Note: the PDK is modified. The flow below ran on IHP SG13G2 with a modified .lib file, in which the cells' delays, pin capacitances and power were randomly rescaled. The results are therefore not those of the original IHP SG13G2. The other PDK files (.lef, .gds, wire RC) are unchanged.

<file path="src/rtl/carpim_istemci.sv">
// Initiator end of the serial multiply link: serializes {a,b} onto tx, then
// deserializes the 2*WIDTH-bit product from rx. Optional check: CARPIM_KONTROL_EN.
module carpim_istemci #(
  parameter int unsigned WIDTH   = 3,
  parameter int unsigned TIMEOUT = 32
) (
  input  logic                 clk,
  input  logic                 rst,
  input  logic                 start,
  input  logic [WIDTH-1:0]     a,
  input  logic [WIDTH-1:0]     b,
  input  logic                 rx,
  output logic                 tx,
  output logic                 busy,
  output logic                 done,
  output logic                 timeout,
  output logic [2*WIDTH-1:0]   product
`ifdef CARPIM_KONTROL_EN
  ,
  output logic                 hata
`endif
);

  localparam int unsigned PW = 2 * WIDTH;
  localparam int unsigned CW = $clog2(PW + 1);
  localparam int unsigned TW = (TIMEOUT > 1) ? $clog2(TIMEOUT) : 1;

  typedef enum logic [2:0] {
    IDLE       = 3'd0,
    SEND_START = 3'd1,
    SEND_DATA  = 3'd2,
    WAIT_RESP  = 3'd3,
    RECV_DATA  = 3'd4
  } state_t;

  state_t          state_q, state_d;
  logic [PW-1:0]   tx_sh_q, tx_sh_d;
  logic [PW-1:0]   rx_sh_q, rx_sh_d;
  logic [CW-1:0]   bit_cnt_q, bit_cnt_d;
  logic [TW-1:0]   wait_cnt_q, wait_cnt_d;
  logic            tx_d, done_d, timeout_d;
  logic [PW-1:0]   product_d;
  logic            last_bit, wait_expired;

  assign last_bit     = (bit_cnt_q == CW'(PW - 1));
  assign wait_expired = (wait_cnt_q == TW'(TIMEOUT - 1));

  // State register
  always_ff @(posedge clk) begin
    if (rst) state_q <= IDLE;
    else     state_q <= state_d;
  end

  // Next-state logic
  always_comb begin
    state_d = state_q;
    case (state_q)
      IDLE:       if (start) state_d = SEND_START;
      SEND_START: state_d = SEND_DATA;
      SEND_DATA:  if (last_bit) state_d = WAIT_RESP;
      WAIT_RESP: begin
        // A start bit arriving on the final wait cycle beats the timeout.
        if (rx)                state_d = RECV_DATA;
        else if (wait_expired) state_d = IDLE;
      end
      RECV_DATA:  if (last_bit) state_d = IDLE;
      default:    state_d = IDLE;
    endcase
  end

  // Datapath/output next values; outputs are registered from these
  always_comb begin
    tx_d       = 1'b0;
    tx_sh_d    = tx_sh_q;
    rx_sh_d    = rx_sh_q;
    bit_cnt_d  = '0;
    wait_cnt_d = '0;
    done_d     = 1'b0;
    timeout_d  = 1'b0;
    product_d  = product;
    case (state_q)
      IDLE: begin
        if (start) begin
          tx_sh_d = {a, b};
          tx_d    = 1'b1;
        end
      end
      SEND_START: begin
        tx_d    = tx_sh_q[PW-1];
        tx_sh_d = tx_sh_q << 1;
      end
      SEND_DATA: begin
        if (!last_bit) begin
          tx_d      = tx_sh_q[PW-1];
          tx_sh_d   = tx_sh_q << 1;
          bit_cnt_d = bit_cnt_q + CW'(1);
        end
      end
      WAIT_RESP: begin
        if (rx)                 rx_sh_d    = '0;
        else if (wait_expired)  timeout_d  = 1'b1;
        else                    wait_cnt_d = wait_cnt_q + TW'(1);
      end
      RECV_DATA: begin
        rx_sh_d = {rx_sh_q[PW-2:0], rx};
        if (last_bit) begin
          product_d = {rx_sh_q[PW-2:0], rx};
          done_d    = 1'b1;
        end else begin
          bit_cnt_d = bit_cnt_q + CW'(1);
        end
      end
      default: ;
    endcase
  end

  // Registered datapath and outputs
  always_ff @(posedge clk) begin
    if (rst) begin
      tx_sh_q    <= '0;
      rx_sh_q    <= '0;
      bit_cnt_q  <= '0;
      wait_cnt_q <= '0;
      tx         <= 1'b0;
      busy       <= 1'b0;
      done       <= 1'b0;
      timeout    <= 1'b0;
      product    <= '0;
    end else begin
      tx_sh_q    <= tx_sh_d;
      rx_sh_q    <= rx_sh_d;
      bit_cnt_q  <= bit_cnt_d;
      wait_cnt_q <= wait_cnt_d;
      tx         <= tx_d;
      busy       <= (state_d != IDLE);
      done       <= done_d;
      timeout    <= timeout_d;
      product    <= product_d;
    end
  end

`ifdef CARPIM_KONTROL_EN
  logic [PW-1:0] expected_q;

  // Local reference product, compared against the received one on done
  always_ff @(posedge clk) begin
    if (rst) begin
      expected_q <= '0;
      hata       <= 1'b0;
    end else begin
      if (state_q == IDLE && start) expected_q <= PW'(a) * PW'(b);
      if (done_d)         hata <= (product_d != expected_q);
      else if (timeout_d) hata <= 1'b0;
    end
  end
`endif

endmodule

</file>
<file path="config.mk">
export PLATFORM = ihp-sg13g2
export DESIGN_NAME = carpim_istemci
export DESIGN_NICKNAME = d
export VERILOG_FILES = /design/src/rtl/carpim_istemci.sv
export SDC_FILE = /design/constraint.sdc
export NUM_CORES = 1
export LEC_CHECK = 0
export BUFFER_PORTS_ARGS = -buffer_cell sg13g2_buf_2
export CAP_MARGIN = 30
export CORE_MARGIN = 30
export CORE_UTILIZATION = 55
export DETAILED_ROUTE_END_ITERATION = 10
export GPL_TIMING_DRIVEN = 0
export LIB_FILES = /design/modified/sg13g2_stdcell_typ_1p20V_25C.lib
export PLACE_DENSITY = 0.79
export SLEW_MARGIN = 20
export SYNTH_ARGS = -nofsm -noshare
export SYNTH_HDL_FRONTEND = slang
export SYNTH_SLANG_ARGS = --single-unit
</file>
<file path="constraint.sdc">
create_clock -name clk -period 2.56 [get_ports clk]
set_input_delay 0.128 -clock clk [delete_from_list [all_inputs] [get_ports clk]]
set_output_delay 0.128 -clock clk [all_outputs]
set_load 0.01 [all_outputs]
</file>
<file path="ihp-sg13g2_excerpts/config.mk">
# Excerpt of ihp-sg13g2/config.mk
# A value set with ?= is a default, which the design's own settings replace.
export DONT_USE_CELLS += \
sg13g2_lgcp_1 \
sg13g2_sighold \
sg13g2_slgcp_1 \
sg13g2_dfrbp_2
export CORE_MARGIN ?= 17.5
export PLACE_DENSITY ?= 0.65
export MIN_ROUTING_LAYER    ?= Metal2
export MAX_ROUTING_LAYER    ?= Metal5
</file>
<file path="ihp-sg13g2_excerpts/tech.lef">
# Excerpt of ihp-sg13g2/lef/sg13g2_tech.lef
LAYER Metal1
  TYPE ROUTING ;
  DIRECTION HORIZONTAL ;
  PITCH 0.42 ;
  WIDTH 0.16 ;
END Metal1
LAYER Metal2
  TYPE ROUTING ;
  DIRECTION VERTICAL ;
  PITCH 0.48 ;
  WIDTH 0.20 ;
END Metal2
LAYER Metal3
  TYPE ROUTING ;
  DIRECTION HORIZONTAL ;
  PITCH 0.42 ;
  WIDTH 0.20 ;
END Metal3
LAYER Metal4
  TYPE ROUTING ;
  DIRECTION VERTICAL ;
  PITCH 0.48 ;
  WIDTH 0.20 ;
END Metal4
LAYER Metal5
  TYPE ROUTING ;
  DIRECTION HORIZONTAL ;
  PITCH 0.42 ;
  WIDTH 0.20 ;
END Metal5
# Excerpt of ihp-sg13g2/lef/sg13g2_stdcell.lef
SITE CoreSite
  CLASS CORE ;
  SIZE 0.48 BY 3.78 ;
END CoreSite
</file>
<file path="ihp-sg13g2_excerpts/setRC.tcl">
# Excerpt of ihp-sg13g2/setRC.tcl
# kohm/um and pF/um, for estimates until the routed wires are extracted.
set_layer_rc -layer Metal2 -resistance 2.53519E-03 -capacitance 1.69121E-04
set_layer_rc -layer Metal3 -resistance 1.54329E-03 -capacitance 1.82832E-04
set_layer_rc -layer Metal4 -resistance 6.31424E-04 -capacitance 1.66454E-04
set_layer_rc -layer Metal5 -resistance 6.84051E-04 -capacitance 8.57431E-05
set_wire_rc -signal -resistance 2.07259E-03 -capacitance 1.73072E-04
set_wire_rc -clock -resistance 2.48603E-03 -capacitance 1.44812E-04
</file>
<file path="ihp-sg13g2_excerpts/modified/cells.lib">
/* modified .lib (not the original values) */
/* An excerpt, not the whole library; the values are the modified ones that the flow read. Cells:
   for some kinds of gate, the type with the most total area after synthesis of the first run. It
   also covers part of the worst setup path after layout of the first run. Some of that path's arcs
   have their delay table, with only the index points near the path's slews and loads. The other
   tables are samples, cut to their first index points. Everything else is left out. */
/* /design/modified/sg13g2_stdcell_typ_1p20V_25C.lib (modified) */
library (sg13g2_stdcell_typ_1p20V_25C) {
  delay_model : table_lookup;
  capacitive_load_unit (1,pf);
  leakage_power_unit : "1pW";
  time_unit : "1ns";
  voltage_unit : "1V";
  nom_voltage : 1.2;
  power_lut_template (POWER_7x7ds1) {
    variable_1 : input_transition_time;
    variable_2 : total_output_net_capacitance;
  }
  lu_table_template (TIMING_DELAY_7x7ds1) {
    variable_1 : input_net_transition;
    variable_2 : total_output_net_capacitance;
  }
  power_lut_template (passive_POWER_7x1ds1) {
    variable_1 : input_transition_time;
  }
  cell (sg13g2_a21oi_1) {
    area : 9.072;
    cell_leakage_power : 287.337;
    pin (Y) {
      direction : "output";
      function : "!((A1*A2)+B1)";
      max_capacitance : 0.3;
      timing () {
        related_pin : "A2";
        timing_sense : negative_unate;
        timing_type : combinational;
        cell_fall (TIMING_DELAY_7x7ds1) {
          index_1 ("0.0186, 0.0966, 0.174");
          index_2 ("0.001, 0.0234");
          values ( \
            "0.0424146, 0.134096", \
            "0.0703494, 0.170316", \
            "0.0887122, 0.201685" \
          );
        }
      }
      internal_power () {
        related_pin : "B1";
        rise_power (POWER_7x7ds1) {
          index_1 ("0.0186, 0.0966");
          index_2 ("0.001, 0.0234");
          values ( \
            "0.00145515, 0.00174549", \
            "0.00141658, 0.00158401" \
          );
        }
      }
    }
    pin (A1) {
      direction : "input";
      capacitance : 0.00247141;
      rise_capacitance : 0.00244845;
      fall_capacitance : 0.00249437;
    }
    pin (A2) {
      direction : "input";
      capacitance : 0.00250058;
      rise_capacitance : 0.00253857;
      fall_capacitance : 0.00246259;
    }
    pin (B1) {
      direction : "input";
      capacitance : 0.0023602;
      rise_capacitance : 0.00241802;
      fall_capacitance : 0.00230239;
    }
  }
  cell (sg13g2_and2_1) {
    area : 9.072;
    cell_leakage_power : 335.768;
    pin (X) {
      direction : "output";
      function : "(A*B)";
      max_capacitance : 0.3;
      timing () {
        related_pin : "B";
        timing_sense : positive_unate;
        timing_type : combinational;
        cell_rise (TIMING_DELAY_7x7ds1) {
          index_1 ("0.0186, 0.0966, 0.174");
          index_2 ("0.001, 0.0234");
          values ( \
            "0.0630693, 0.124339", \
            "0.090586, 0.152558", \
            "0.109345, 0.172384" \
          );
        }
      }
    }
    pin (A) {
      direction : "input";
      capacitance : 0.0022883;
      rise_capacitance : 0.00228993;
      fall_capacitance : 0.00228667;
    }
    pin (B) {
      direction : "input";
      capacitance : 0.00228251;
      rise_capacitance : 0.00233055;
      fall_capacitance : 0.00223447;
    }
  }
  cell (sg13g2_buf_1) {
    area : 7.2576;
    pin (X) {
      direction : "output";
      function : "A";
      max_capacitance : 0.3;
      timing () {
        related_pin : "A";
        timing_sense : positive_unate;
        timing_type : combinational;
        cell_rise (TIMING_DELAY_7x7ds1) {
          index_1 ("0.0186, 0.0966");
          index_2 ("0.0234, 0.039, 0.0648");
          values ( \
            "0.0830268, 0.114402, 0.16619", \
            "0.107444, 0.13887, 0.190577" \
          );
        }
      }
    }
    pin (A) {
      direction : "input";
      capacitance : 0.00264817;
      rise_capacitance : 0.00268249;
      fall_capacitance : 0.00261384;
    }
  }
  cell (sg13g2_buf_2) {
    area : 9.072;
    cell_leakage_power : 246.901;
    pin (X) {
      direction : "output";
      function : "A";
      max_capacitance : 0.6;
    }
    pin (A) {
      direction : "input";
      capacitance : 0.00306453;
      rise_capacitance : 0.00311571;
      fall_capacitance : 0.00301336;
    }
  }
  cell (sg13g2_dfrbpq_1) {
    area : 48.9888;
    cell_leakage_power : 1204.82;
    pin (Q) {
      direction : "output";
      function : "IQ";
      max_capacitance : 0.3;
      timing () {
        related_pin : "CLK";
        timing_sense : non_unate;
        timing_type : rising_edge;
        cell_fall (TIMING_DELAY_7x7ds1) {
          index_1 ("0.0186, 0.0966, 0.174");
          index_2 ("0.001, 0.0234");
          values ( \
            "0.151199, 0.204936", \
            "0.188056, 0.241916", \
            "0.212833, 0.266665" \
          );
        }
      }
    }
    pin (CLK) {
      direction : "input";
      capacitance : 0.00218805;
      rise_capacitance : 0.00234579;
      fall_capacitance : 0.00200402;
      internal_power () {
        rise_power (passive_POWER_7x1ds1) {
          index_1 ("0.0186, 0.0966, 0.174");
          values ( \
            "0.00695948, 0.00671611, 0.00673275" \
          );
        }
      }
    }
    pin (D) {
      direction : "input";
      capacitance : 0.0011215;
      rise_capacitance : 0.00111353;
      fall_capacitance : 0.00112948;
    }
    pin (RESET_B) {
      direction : "input";
      capacitance : 0.00401846;
      rise_capacitance : 0.00402631;
      fall_capacitance : 0.00401192;
    }
    ff (IQ,IQN) {
      clear : "RESET_B'";
      clocked_on : "CLK";
      next_state : "D";
    }
  }
  cell (sg13g2_inv_1) {
    area : 5.4432;
    cell_leakage_power : 158.138;
    pin (Y) {
      direction : "output";
      function : "!(A)";
      max_capacitance : 0.3;
      timing () {
        related_pin : "A";
        timing_sense : negative_unate;
        timing_type : combinational;
        cell_rise (TIMING_DELAY_7x7ds1) {
          index_1 ("0.0186, 0.0966, 0.174");
          index_2 ("0.001, 0.0234");
          values ( \
            "0.0143953, 0.0594278", \
            "0.0278834, 0.0891653", \
            "0.0346215, 0.112721" \
          );
        }
      }
    }
    pin (A) {
      direction : "input";
      capacitance : 0.0025807;
      rise_capacitance : 0.00262728;
      fall_capacitance : 0.00253414;
    }
  }
  cell (sg13g2_mux2_1) {
    area : 18.144;
    cell_leakage_power : 376.899;
    pin (X) {
      direction : "output";
      function : "(!S*A0)+(S*A1)";
      max_capacitance : 0.3;
      timing () {
        related_pin : "A0";
        timing_sense : positive_unate;
        timing_type : combinational;
        cell_rise (TIMING_DELAY_7x7ds1) {
          index_1 ("0.0186, 0.0966");
          index_2 ("0.001, 0.0234, 0.039");
          values ( \
            "0.0715415, 0.135491, 0.175688", \
            "0.103701, 0.167952, 0.208236" \
          );
        }
      }
    }
    pin (A0) {
      direction : "input";
      capacitance : 0.00291958;
      rise_capacitance : 0.00296416;
      fall_capacitance : 0.00287498;
    }
    pin (A1) {
      direction : "input";
      capacitance : 0.00302884;
      rise_capacitance : 0.00307325;
      fall_capacitance : 0.00298444;
    }
    pin (S) {
      direction : "input";
      capacitance : 0.00530283;
      rise_capacitance : 0.00535142;
      fall_capacitance : 0.00525423;
    }
  }
  cell (sg13g2_nand2_1) {
    area : 7.2576;
    cell_leakage_power : 154.367;
    pin (Y) {
      direction : "output";
      function : "!(A*B)";
      max_capacitance : 0.3;
      timing () {
        related_pin : "B";
        timing_sense : negative_unate;
        timing_type : combinational;
        cell_fall (TIMING_DELAY_7x7ds1) {
          index_1 ("0.0966, 0.174, 0.3294");
          index_2 ("0.0234, 0.039");
          values ( \
            "0.155156, 0.215756", \
            "0.184577, 0.248162", \
            "0.232731, 0.304272" \
          );
        }
      }
      internal_power () {
        related_pin : "B";
        rise_power (POWER_7x7ds1) {
          index_1 ("0.0186, 0.0966");
          index_2 ("0.001, 0.0234, 0.039");
          values ( \
            "0.00193733, 0.00208386, 0.00205935", \
            "0.00178582, 0.00194866, 0.00195382" \
          );
        }
      }
    }
    pin (A) {
      direction : "input";
      capacitance : 0.00328996;
      rise_capacitance : 0.00333751;
      fall_capacitance : 0.00324241;
    }
    pin (B) {
      direction : "input";
      capacitance : 0.00339506;
      rise_capacitance : 0.00352947;
      fall_capacitance : 0.00326063;
    }
  }
  cell (sg13g2_nor2_1) {
    area : 7.2576;
    cell_leakage_power : 195.699;
    pin (Y) {
      direction : "output";
      function : "!(A+B)";
      max_capacitance : 0.3;
      timing () {
        related_pin : "A";
        timing_sense : negative_unate;
        timing_type : combinational;
        cell_rise (TIMING_DELAY_7x7ds1) {
          index_1 ("0.0186, 0.0966, 0.174");
          index_2 ("0.001, 0.0234");
          values ( \
            "0.0318804, 0.131417", \
            "0.0498641, 0.15507", \
            "0.0596357, 0.175709" \
          );
        }
      }
    }
    pin (A) {
      direction : "input";
      capacitance : 0.00246295;
      rise_capacitance : 0.00243987;
      fall_capacitance : 0.00248604;
    }
    pin (B) {
      direction : "input";
      capacitance : 0.00236444;
      rise_capacitance : 0.00242414;
      fall_capacitance : 0.00230473;
    }
  }
  cell (sg13g2_o21ai_1) {
    area : 9.072;
    cell_leakage_power : 179.829;
    pin (Y) {
      direction : "output";
      function : "!((A1+A2)*B1)";
      max_capacitance : 0.3;
      timing () {
        related_pin : "A1";
        timing_sense : negative_unate;
        timing_type : combinational;
        cell_rise (TIMING_DELAY_7x7ds1) {
          index_1 ("0.0186, 0.0966");
          index_2 ("0.001, 0.0234, 0.039");
          values ( \
            "0.0608258, 0.203501, 0.301195", \
            "0.086767, 0.232989, 0.330942" \
          );
        }
      }
    }
    pin (A1) {
      direction : "input";
      capacitance : 0.00350641;
      rise_capacitance : 0.00360275;
      fall_capacitance : 0.00341008;
    }
    pin (A2) {
      direction : "input";
      capacitance : 0.00347422;
      rise_capacitance : 0.00366864;
      fall_capacitance : 0.00327981;
    }
    pin (B1) {
      direction : "input";
      capacitance : 0.00333802;
      rise_capacitance : 0.0034316;
      fall_capacitance : 0.00324443;
    }
  }
  cell (sg13g2_or3_2) {
    area : 14.5152;
    cell_leakage_power : 461.743;
    pin (X) {
      direction : "output";
      function : "(A+B+C)";
      max_capacitance : 0.6;
      timing () {
        related_pin : "A";
        timing_sense : positive_unate;
        timing_type : combinational;
        cell_rise (TIMING_DELAY_7x7ds1) {
          index_1 ("0.0186, 0.0966");
          index_2 ("0.001, 0.0468");
          values ( \
            "0.0655325, 0.130351", \
            "0.104056, 0.169496" \
          );
        }
      }
    }
    pin (A) {
      direction : "input";
      capacitance : 0.00294769;
      rise_capacitance : 0.00295714;
      fall_capacitance : 0.00293822;
    }
    pin (B) {
      direction : "input";
      capacitance : 0.00287456;
      rise_capacitance : 0.00291422;
      fall_capacitance : 0.00283489;
    }
    pin (C) {
      direction : "input";
      capacitance : 0.00273225;
      rise_capacitance : 0.0028443;
      fall_capacitance : 0.0026202;
    }
  }
  cell (sg13g2_tiehi) {
    area : 7.2576;
    cell_leakage_power : 129.487;
    pin (L_HI) {
      direction : "output";
      function : "1";
    }
  }
  cell (sg13g2_xor2_1) {
    area : 14.5152;
    cell_leakage_power : 430.624;
    pin (X) {
      direction : "output";
      function : "(A^B)";
      max_capacitance : 0.3;
      timing () {
        related_pin : "A";
        timing_sense : non_unate;
        timing_type : combinational;
        cell_rise (TIMING_DELAY_7x7ds1) {
          index_1 ("0.0186, 0.0966");
          index_2 ("0.001, 0.0234, 0.039");
          values ( \
            "0.0663606, 0.215454, 0.317567", \
            "0.0986937, 0.252857, 0.355303" \
          );
        }
      }
    }
    pin (A) {
      direction : "input";
      capacitance : 0.00557291;
      rise_capacitance : 0.00563924;
      fall_capacitance : 0.00550657;
    }
    pin (B) {
      direction : "input";
      capacitance : 0.00498154;
      rise_capacitance : 0.00506027;
      fall_capacitance : 0.00490282;
    }
  }
}
</file>
Results with the modified .lib:
After elaboration in Yosys (flattened, before gate mapping) --
Cells that the tools add are included.
Storage, ports and cells: word-level logic and storage cells 52, bits in registers 32, output and inout bits 10
Operators by class: bitwise logic cells 3, multiplexer cells 16, reduce and logical (&&, ||, !) cells 12, equal/unequal tests 9, add/subtract/negate cells 2
Operator list (number):
- 6-bit one-hot mux with 3 select lines | 1
- 3-bit 2-to-1 mux | 5
- 3-bit one-hot mux with 5 select lines | 1
- 6-bit 2-to-1 mux | 2
- 5-bit one-hot mux with 2 select lines | 1
- 3-bit by 2-bit equality test with 1-bit output (second input constant) | 2
- 3-bit equality test (second input constant) | 2
- 2-bit inequality test (second input constant) | 3
- 3-bit nonzero test | 2
- 3-bit OR reduction | 2
- 5-bit by 1-bit adder with 5-bit output (second input constant) | 1
- 5-bit equality test (second input constant) | 1
- 5-bit 2-to-1 mux | 1
- 1-bit 2-to-1 mux | 4
- 2-bit AND reduction | 2
- 2-bit OR reduction | 2
- 4-bit OR reduction | 1
- 3-bit by 1-bit adder with 3-bit output (second input constant) | 1
- 3-bit by 1-bit equality test with 1-bit output (second input constant) | 1
- 3-bit zero test | 1
- 1-bit NOT | 3
- 1-bit one-hot mux with 3 select lines | 1
- 3-bit AND reduction | 1
- 2-bit nonzero test | 1

Longest topological paths before layout --
Gate-level depths: netlist of the first run.
depth in word-level cells 5, depth in mapped cells 7, gate-level depth less buffers 5

Least setup slack after synthesis of the first run --
Ideal clock, no wire load.
path kind register -> register, start register state_q[2], end register busy, required time 2447 ps, setup time 113 ps, period minus slack after synthesis 820 ps, path slack 1740 ps, cell stages (with the launch flop) 6, arrival 707 ps, buffers on the path 0, cell sequence dfrbpq_1 nand2b_2 or3_2 nand2b_1 o21ai_1 nand2b_1
Between the ends: word-level cells in the longest chain between the ends 4
Ends and longest elaborated chain:
- start, declared | RTL line 36 | state_t state_q, state_d;
- start signal, assigned | RTL line 51 | else state_q <= state_d;
- 3-bit 2-to-1 mux | RTL line 64 | else if (wait_expired) state_d = IDLE;
- 3-bit 2-to-1 mux | RTL line 63 | if (rx) state_d = RECV_DATA;
- 3-bit one-hot mux with 5 select lines (*) | RTL line 57 | case (state_q)
- 3-bit nonzero test (*) | RTL line 135 | busy <= (state_d != IDLE);
- end signal, assigned | RTL line 135
- end, declared | RTL line 14 | output logic busy,
Every way passes the cells marked *; elsewhere a longest branch is shown, timed or not. A chain may end at the register's enable or synchronous reset.

Final worst setup path of the first run --
start register state_q[1], end register product[2]
Between the ends: word-level cells in the longest chain between the ends 2
Ends and longest elaborated chain:
- 3-bit equality test | RTL line 81 | case (state_q)
- 2-bit AND reduction (no source line)
- end signal, assigned | RTL line 138 | product <= product_d;
- end, declared | RTL line 17 | output logic [2*WIDTH-1:0] product
No other way between the ends.

The excerpt's cells in the synthesized netlist of the first run --
Instances and area:
- dfrbpq_1 | number 32, area of all instances 1567.6 µm²
- a21oi_1 | number 21, area of all instances 190.5 µm²
- nand2_1 | number 23, area of all instances 166.9 µm²
- nor2_1 | number 20, area of all instances 145.2 µm²
- o21ai_1 | number 7, area of all instances 63.5 µm²
- xor2_1 | number 3, area of all instances 43.5 µm²
- and2_1 | number 4, area of all instances 36.3 µm²
- buf_2 | number 4, area of all instances 36.3 µm²
- inv_1 | number 5, area of all instances 27.2 µm²
- mux2_1 | number 1, area of all instances 18.1 µm²
- or3_2 | number 1, area of all instances 14.5 µm²
- buf_1 | number 1, area of all instances 7.3 µm²
- tiehi | number 1, area of all instances 7.3 µm²
- types not in the excerpt (14) | number 31, area of all instances 340.9 µm²
- total | number 154, area of all instances 2665.2 µm²

Worst setup path after layout of the first run, arc by arc --
With extracted wires. A load is pins plus wire; the timer also models wire resistance, so a delay can differ from the table's value at that load.
Launch: path kind register -> register, launch clock arrival 0.1624 ns
Arc by arc:
- dfrbpq_1 | timing arc CLK to Q, transitions rise to fall, wire delay to the input 0.0000 ns, slew at the input 0.0344 ns, output load 0.0086 pF, arc delay 0.1769 ns
- buf_1 | timing arc A to X, transitions fall to fall, wire delay to the input 0.0001 ns, slew at the input 0.0345 ns, output load 0.0392 pF, arc delay 0.1078 ns
- nor2_1 | timing arc A to Y, transitions fall to rise, wire delay to the input 0.0005 ns, slew at the input 0.0909 ns, output load 0.0063 pF, arc delay 0.0735 ns
- and2_1 | timing arc B to X, transitions rise to rise, wire delay to the input 0.0000 ns, slew at the input 0.0593 ns, output load 0.0065 pF, arc delay 0.0926 ns
- buf_2 | timing arc A to X, transitions rise to rise, wire delay to the input 0.0001 ns, slew at the input 0.0384 ns, output load 0.0084 pF, arc delay 0.0554 ns
- buf_1 | timing arc A to X, transitions rise to rise, wire delay to the input 0.0001 ns, slew at the input 0.0211 ns, output load 0.0319 pF, arc delay 0.1007 ns
- nand2_1 | timing arc B to Y, transitions rise to fall, wire delay to the input 0.0002 ns, slew at the input 0.0975 ns, output load 0.0312 pF, arc delay 0.1853 ns
- nand2_1 | timing arc B to Y, transitions fall to rise, wire delay to the input 0.0002 ns, slew at the input 0.1732 ns, output load 0.0039 pF, arc delay 0.0744 ns
- a21oi_1 | timing arc A2 to Y, transitions rise to fall, wire delay to the input 0.0000 ns, slew at the input 0.0539 ns, output load 0.0023 pF, arc delay 0.0607 ns
End of the path: arrival 1.0908 ns, required time 2.6034 ns, path slack 1.5125 ns

Results with the modified .lib:
==> impl_metrics.env, run 1 <==
export IMPL_status="completed"
export IMPL_path_max_fanout=8
export IMPL_routed_via_density=5.37
export IMPL_tritoncts="done"
export IMPL_yosysWarnings=1
export IMPL_die_area_um2=16800
export IMPL_max_slew_margin=0.917
export IMPL_synthXorXnorAreaFrac=0.0272
export IMPL_syn2layout_area_growth_pct=19.3
export IMPL_setup_violations=0
export IMPL_cts_sinks=32
export IMPL_drc=0
export IMPL_netlist_instances=154
export IMPL_fmax_mhz=955
export IMPL_arrival_ns=1.09
export IMPL_antenna_found_initial=0
export IMPL_metal4_length_um=65
export IMPL_muxShareOfSynthArea=0.00681
export IMPL_grt_overflow_total=0
export IMPL_grt_use_metal4=0
export IMPL_antenna_cells=0
export IMPL_dieHeight_um=130
export IMPL_powerDensity_nw_per_um2=208
export IMPL_io_pins=20
export IMPL_cts_htree_levels=3
export IMPL_drt_iter0_drc=48
export IMPL_timing_final_crit_share=0.409
export IMPL_dp_hpwl_um=3620
export IMPL_grt_use_total=0.0388
export IMPL_layout_drive_gt1_share=0.165
export IMPL_drv_fanout=0
export IMPL_finalSetupTns_ns=0
export IMPL_drv_cap=0
export IMPL_grtUsagemetal2=0.107
export IMPL_synth_area_um2=2670
export IMPL_hold_buffers=0
export IMPL_die_w_um=130
export IMPL_cp_slowest_cell="nand2_1"
export IMPL_setup_ws_ns=1.51
export IMPL_critPathBufInv=3
export IMPL_min_path_type="input pin to flip-flop"
export IMPL_routabilityCongestion=0.496
export IMPL_vias=1171
export IMPL_ys_seq_area_frac=0.588
export IMPL_peakVddDrop_mv=1.35
export IMPL_gr_usage_metal3=0.0546
export IMPL_hold_viol=0
export IMPL_cts_buffer_depth=2
export IMPL_synth_comb_area_leader="simple AND/OR/NAND/NOR gates"
export IMPL_wl_per_cell_um=20.6
export IMPL_cts_setup_buffers=0
export IMPL_crit_family="simple AND/OR/NAND/NOR gates"
export IMPL_critical_path_max_stage_delay_ns=0.19
export IMPL_critical_path_startpoint_type="flip-flop"
export IMPL_synth_simple_gate_area_frac=0.213
export IMPL_start_util=0.567
export IMPL_core_um2=4700
export IMPL_grt_pass1_vias=1198
export IMPL_drt_metal2_wl_um=2640
export IMPL_globalRoute_busiestLayer="Metal2"
export IMPL_clk_pin_slew_ns=0.03
export IMPL_clk_latency_ns=0.16
export IMPL_cts_resized=0
export IMPL_rows=18
export IMPL_cp_data_required_time_ns=2.60
export IMPL_nFillCells=252
export IMPL_path_cells="buf_1 -> nor2_1 -> and2_1 -> buf_2 -> buf_1 -> nand2_1 -> nand2_1 -> a21oi_1"
export IMPL_clock_skew_ns=0.00589
export IMPL_critPathCaptureType="flip-flop"
export IMPL_grt_pass1_wl_um=7370
export IMPL_drv_slew=0
export IMPL_synth_avg_cell_area_um2=17.3
export IMPL_ys_types=27
export IMPL_post_place_ws_ns=1.54
export IMPL_taps=0
export IMPL_crit_type="flip-flop to flip-flop"
export IMPL_synth_compound_area_frac=0.135
export IMPL_route_metal3_wl_um=1790
export IMPL_worstMarginPinSlew_ns=0.208
export IMPL_ant_nets=0
export IMPL_nets=230
export IMPL_cts_root_buf="buf_2"
export IMPL_grt_max_degree=9
export IMPL_dr_pass1_iters=4
export IMPL_ys_ff_latch=32
export IMPL_leakagePower_nw=230
export IMPL_min_period_ns=1.05
export IMPL_cts_made_buffers=9
export IMPL_port_buffers=19
export IMPL_rsz0062_at_grt="no"
export IMPL_totalWireLength_um=4500
worst paths after layout:
kind,startpoint,endpoint,slack [ns],cells after the start
setup / recovery,state_q[1],product[2],1.51,8
hold / removal,a[0],tx_sh_q[3],0.11,3
setup reg to reg,state_q[1],product[2],1.51,8
hold reg to reg,wait_cnt_q[0],wait_cnt_q[0],0.25,1
through the flow:
step / power (W) / util / hold slack, ns / instances / area [µm²]
4_1_cts: 0.000667 / 0.676 / 0.104 / 218 / 3180
2_1_floorplan: 0.000495 / - / 0.221 / 185 / 2890
3_5_place_dp: 0.000518 / 0.659 / 0.248 / 209 / 3100
3_3_place_gp: 0.000512 / 0.651 / 0.242 / 204 / 3060
6_report: 0.000663 / 0.676 / 0.109 / 218 / 3180
5_1_grt: 0.000694 / 0.676 / 0.104 / 218 / 3180
Yosys cell counts:
| cell type | instances | area (µm²) |
|---|---|---|
| buf_1 | 1 | 7.26 |
| or2_1 | 1 | 9.07 |
| xor2_1 | 3 | 43.5 |
| nor2b_1 | 3 | 27.2 |
| a21oi_1 | 21 | 191 |
| tiehi | 1 | 7.26 |
| or2_2 | 1 | 10.9 |
| nor2_1 | 20 | 145 |
| nand4_1 | 1 | 10.9 |
| nand2_1 | 23 | 167 |
| inv_1 | 5 | 27.2 |
| xnor2_1 | 2 | 29.0 |
| nand2b_1 | 5 | 45.4 |
| a21o_1 | 3 | 38.1 |
| dfrbpq_1 | 32 | 1570 |
| and2_1 | 4 | 36.3 |
| nand3_1 | 2 | 18.1 |
| nand2b_2 | 1 | 14.5 |
| a22oi_1 | 5 | 54.2 |
| nor4_1 | 2 | 21.8 |
| nor3_1 | 1 | 9.07 |
| nand3b_1 | 3 | 38.1 |
| buf_2 | 4 | 36.3 |
| mux2_1 | 1 | 18.1 |
| or3_2 | 1 | 14.5 |
| a21oi_2 | 1 | 14.5 |
| o21ai_1 | 7 | 63.5 |
cells by family (layout without fill, tap and decap cells):
family,count (synthesis),in the layout
and+or+nand+nor,68,68
AOI/OAI and AO/OA,37,37
buffers and inverters,10,43
DFF,32,32
muxes,1,1
xor gates and xnor gates,5,5
other,1,32
state kept, by name, indices dropped and copies added, names as in the netlist:
| register | flops |
|---|---|
| state_q | 3 |
| wait_cnt_q | 5 |
| rx_sh_q | 5 |
| tx_sh_q | 6 |
| busy | 1 |
| done | 1 |
| tx | 1 |
| bit_cnt_q | 3 |
| timeout | 1 |
| product | 6 |
cell usage in the layout, fill, tap and decap left out, drive strengths merged, types with 4 or more instances in the layout:
cell	Yosys	layout
buf	5	38
dfrbpq	32	32
tiehi	1	32
nand2	23	23
a21oi	22	22
nor2	20	20
o21ai	7	7
nand2b	6	6
inv	5	5
a22oi	5	5
and2	4	4
cell type report:
| class | count | area, µm² | share of cell area |
|---|---|---|---|
| tie | 32 | 232 | 0.0730 |
| buffer | 5 | 43.5 | 0.0137 |
| inverter | 5 | 27.2 | 0.00856 |
| timing repair buffer | 24 | 209 | 0.0656 |
| clock buffer | 9 | 81.6 | 0.0257 |
| sequential | 32 | 1570 | 0.493 |
| multi-input combinational | 111 | 1020 | 0.321 |
worst reg2reg max path, stage by stage, from the launching register on:
cell and delay [ns]:
dfrbpq_1 0.18, buf_1 0.11, nor2_1 0.07, and2_1 0.09
buf_2 0.06, buf_1 0.10, nand2_1 0.19, nand2_1 0.07
a21oi_1 0.06
metal layers:
metal / up-vias / part of all wire
Metal1: 638 / -
Metal5: - / 0
Metal3: 18 / 0.40
Metal4: 0 / 0.014
Metal2: 515 / 0.59
power by group:
| part | total (W) | switching [W] | internal, W |
|---|---|---|---|
| clock | 0.000147 | 0.0000937 | 0.0000530 |
| combinational | 0.0000657 | 0.0000427 | 0.0000230 |
| sequential | 0.000450 | 0.00000694 | 0.000443 |
Note: power is estimated with default switching activity, not from simulation.
==> inputs of run 2 (changes only) <==
- CORE_UTILIZATION: 55 -> 51
- PLACE_DENSITY: 0.79 -> 0.77
- clock period: 2.56 -> 0.9 ns (I/O delays scaled with it)
Results with the modified .lib:
==> impl_metrics.env, run 2 (synthesized netlist as in run 1, its figures left out) <==
export IMPL_grt_max_degree=9
export IMPL_taps=0
export IMPL_powerDensity_nw_per_um2=595
export IMPL_critPathBufInv=3
export IMPL_grt_pass1_vias=1258
export IMPL_crit_top_cell="buf_8"
export IMPL_final_cells=229
export IMPL_dr_pass1_iters=4
export IMPL_cp_data_required_time_ns=0.93
export IMPL_nets=241
export IMPL_setup_violations=0
export IMPL_post_place_ws_ns=-0.121
export IMPL_hold_ws_ns=0.0400
export IMPL_whs_endpoint="tx_sh_q[1]"
export IMPL_min_period_ns=0.864
export IMPL_totalWireLength_um=4550
export IMPL_timing_rr_end="product[2]"
export IMPL_crit_type="flip-flop to flip-flop"
export IMPL_final_cell_mix="tiehi, dfrbpq_1, buf_2, nand2_1, nor2_1"
export IMPL_drv_fanout=0
export IMPL_start_util=0.515
export IMPL_cp_slowest_cell="dfrbpq_2"
export IMPL_r2r_setup_slack_ns=0.04
export IMPL_metal4_length_um=81
export IMPL_hold_viol=0
export IMPL_dp_hpwl_um=3460
export IMPL_antenna_cells=0
export IMPL_setup_ws_ns=0.0359
export IMPL_final_cell_area_um2=3430
export IMPL_hold_depth=3
export IMPL_port_buffers=19
export IMPL_die_area_um2=17500
export IMPL_drt_metal2_wl_um=2520
export IMPL_final_common_cell="tiehi"
export IMPL_cts_htree_levels=3
export IMPL_tritoncts="done"
export IMPL_biggestRegsByFlops="product: 6 flops, tx_sh_q: 6 flops"
export IMPL_routabilityCongestion=0.487
export IMPL_crit_family="simple AND/OR/NAND/NOR gates"
export IMPL_core_um2=5170
export IMPL_cts_root_buf="buf_4"
export IMPL_drv_slew=0
export IMPL_path_max_fanout=8
export IMPL_fmax_mhz=1160
export IMPL_status="completed"
export IMPL_fin_util=0.664
export IMPL_r2r_start="state_q[1]"
export IMPL_hold_buffers=0
export IMPL_worstMarginPinSlew_ns=0.137
export IMPL_critPathCaptureType="flip-flop"
export IMPL_cts_buffer_depth=2
export IMPL_clk_pin_slew_ns=0.02
export IMPL_path_cells="buf_8 -> nor2_2 -> and2_1 -> buf_8 -> and2_1 -> buf_8 -> nand2_1 -> a21oi_1"
export IMPL_dp_cells=209
export IMPL_critical_path_startpoint_type="flip-flop"
export IMPL_syn2layout_area_growth_pct=28.9
export IMPL_route_metal3_wl_um=1950
export IMPL_cts_made_buffers=9
export IMPL_timing_final_crit_share=0.960
export IMPL_grt_use_total=0.0366
export IMPL_leakagePower_nw=274
export IMPL_grt_pass1_wl_um=7090
export IMPL_peakVddDrop_mv=6.88
export IMPL_vias=1196
export IMPL_place_area_um2=3100
export IMPL_wl_per_cell_um=19.9
export IMPL_dieHeight_um=132
export IMPL_cts_sinks=32
export IMPL_min_path_type="input pin to flip-flop"
export IMPL_max_slew_margin=0.946
export IMPL_rows=19
export IMPL_antenna_found_initial=0
export IMPL_nFillCells=252
export IMPL_clk_latency_ns=0.15
export IMPL_die_w_um=132
export IMPL_io_pins=20
export IMPL_drc=0
export IMPL_ant_nets=0
export IMPL_critical_path_max_stage_delay_ns=0.19
export IMPL_arrival_ns=0.90
export IMPL_grt_overflow_total=0
export IMPL_drv_cap=0
export IMPL_worst_r2r_cell_count=8
export IMPL_routed_via_density=5.22
export IMPL_drt_iter0_drc=34
export IMPL_layout_drive_gt1_share=0.245
export IMPL_clock_skew_ns=0.00206
export IMPL_min_delay_start="b[1]"
-- run 2: through the flow --
stage | TNS, ns | power [W]
floorplan | 0 | 0.00141
finish | 0 | 0.00204
global placement | -0.0120 | 0.00146
detailed placement | -0.766 | 0.00147
CTS | 0 | 0.00205
global route | -0.00699 | 0.00215
-- run 2: how the worst max path moves through the flow --
stage               depth (start not counted)  startpoint    endpoint  slack, ns
floorplan                                   5  state_q[2]        busy       0.08
global placement                            5  state_q[2]        busy      -0.01
detailed placement                          8  state_q[1]  product[3]      -0.12
CTS                                         9  state_q[0]  tx_sh_q[0]      0.003
global route                                6  state_q[0]  tx_sh_q[2]     -0.007
finish                                      8  state_q[1]  product[2]       0.04
-- run 2: power breakdown --
| group | total, W | switching, W | internal (W) |
|---|---|---|---|
| Clock | 0.000550 | 0.000269 | 0.000281 |
| Sequential | 0.00129 | 0.0000223 | 0.00126 |
| Combinational | 0.000206 | 0.000125 | 0.0000808 |
| Total | 0.00204 | 0.000416 | 0.00163 |
-- run 2: worst reg2reg max path, stage by stage, from the launching register on --
cell and delay [ns]:
dfrbpq_2 0.19, buf_8 0.06, nor2_2 0.04, and2_1 0.11, buf_8 0.07, and2_1 0.09, buf_8 0.06, nand2_1 0.05
a21oi_1 0.07
-- run 2: cell type report --
cell class              instances  area, µm²  area share
tie cells                      32        232      0.0676
plain buffers                   4       49.0      0.0143
inverters                       5       29.0     0.00845
repair buffers                 36        348       0.101
multi-input cells             111       1070       0.312
flip-flops and latches         32       1570       0.458
clock buffers                   9        131      0.0380
-- run 2: what timing repair did --
item                       4_1_cts  5_1_grt
setup buffers                    6        7
resized for setup               15       11
pin swaps                        0        6
setup endpoints to repair       17       13
cloned                           0        0
-- run 2: per-layer routing --
layer   vias up  GRT usage  part of all wire
Metal1      664          -                 -
Metal2      516     0.0879              0.55
Metal3       16     0.0614              0.43
Metal4        0          0             0.018
Metal5        -          0                 0
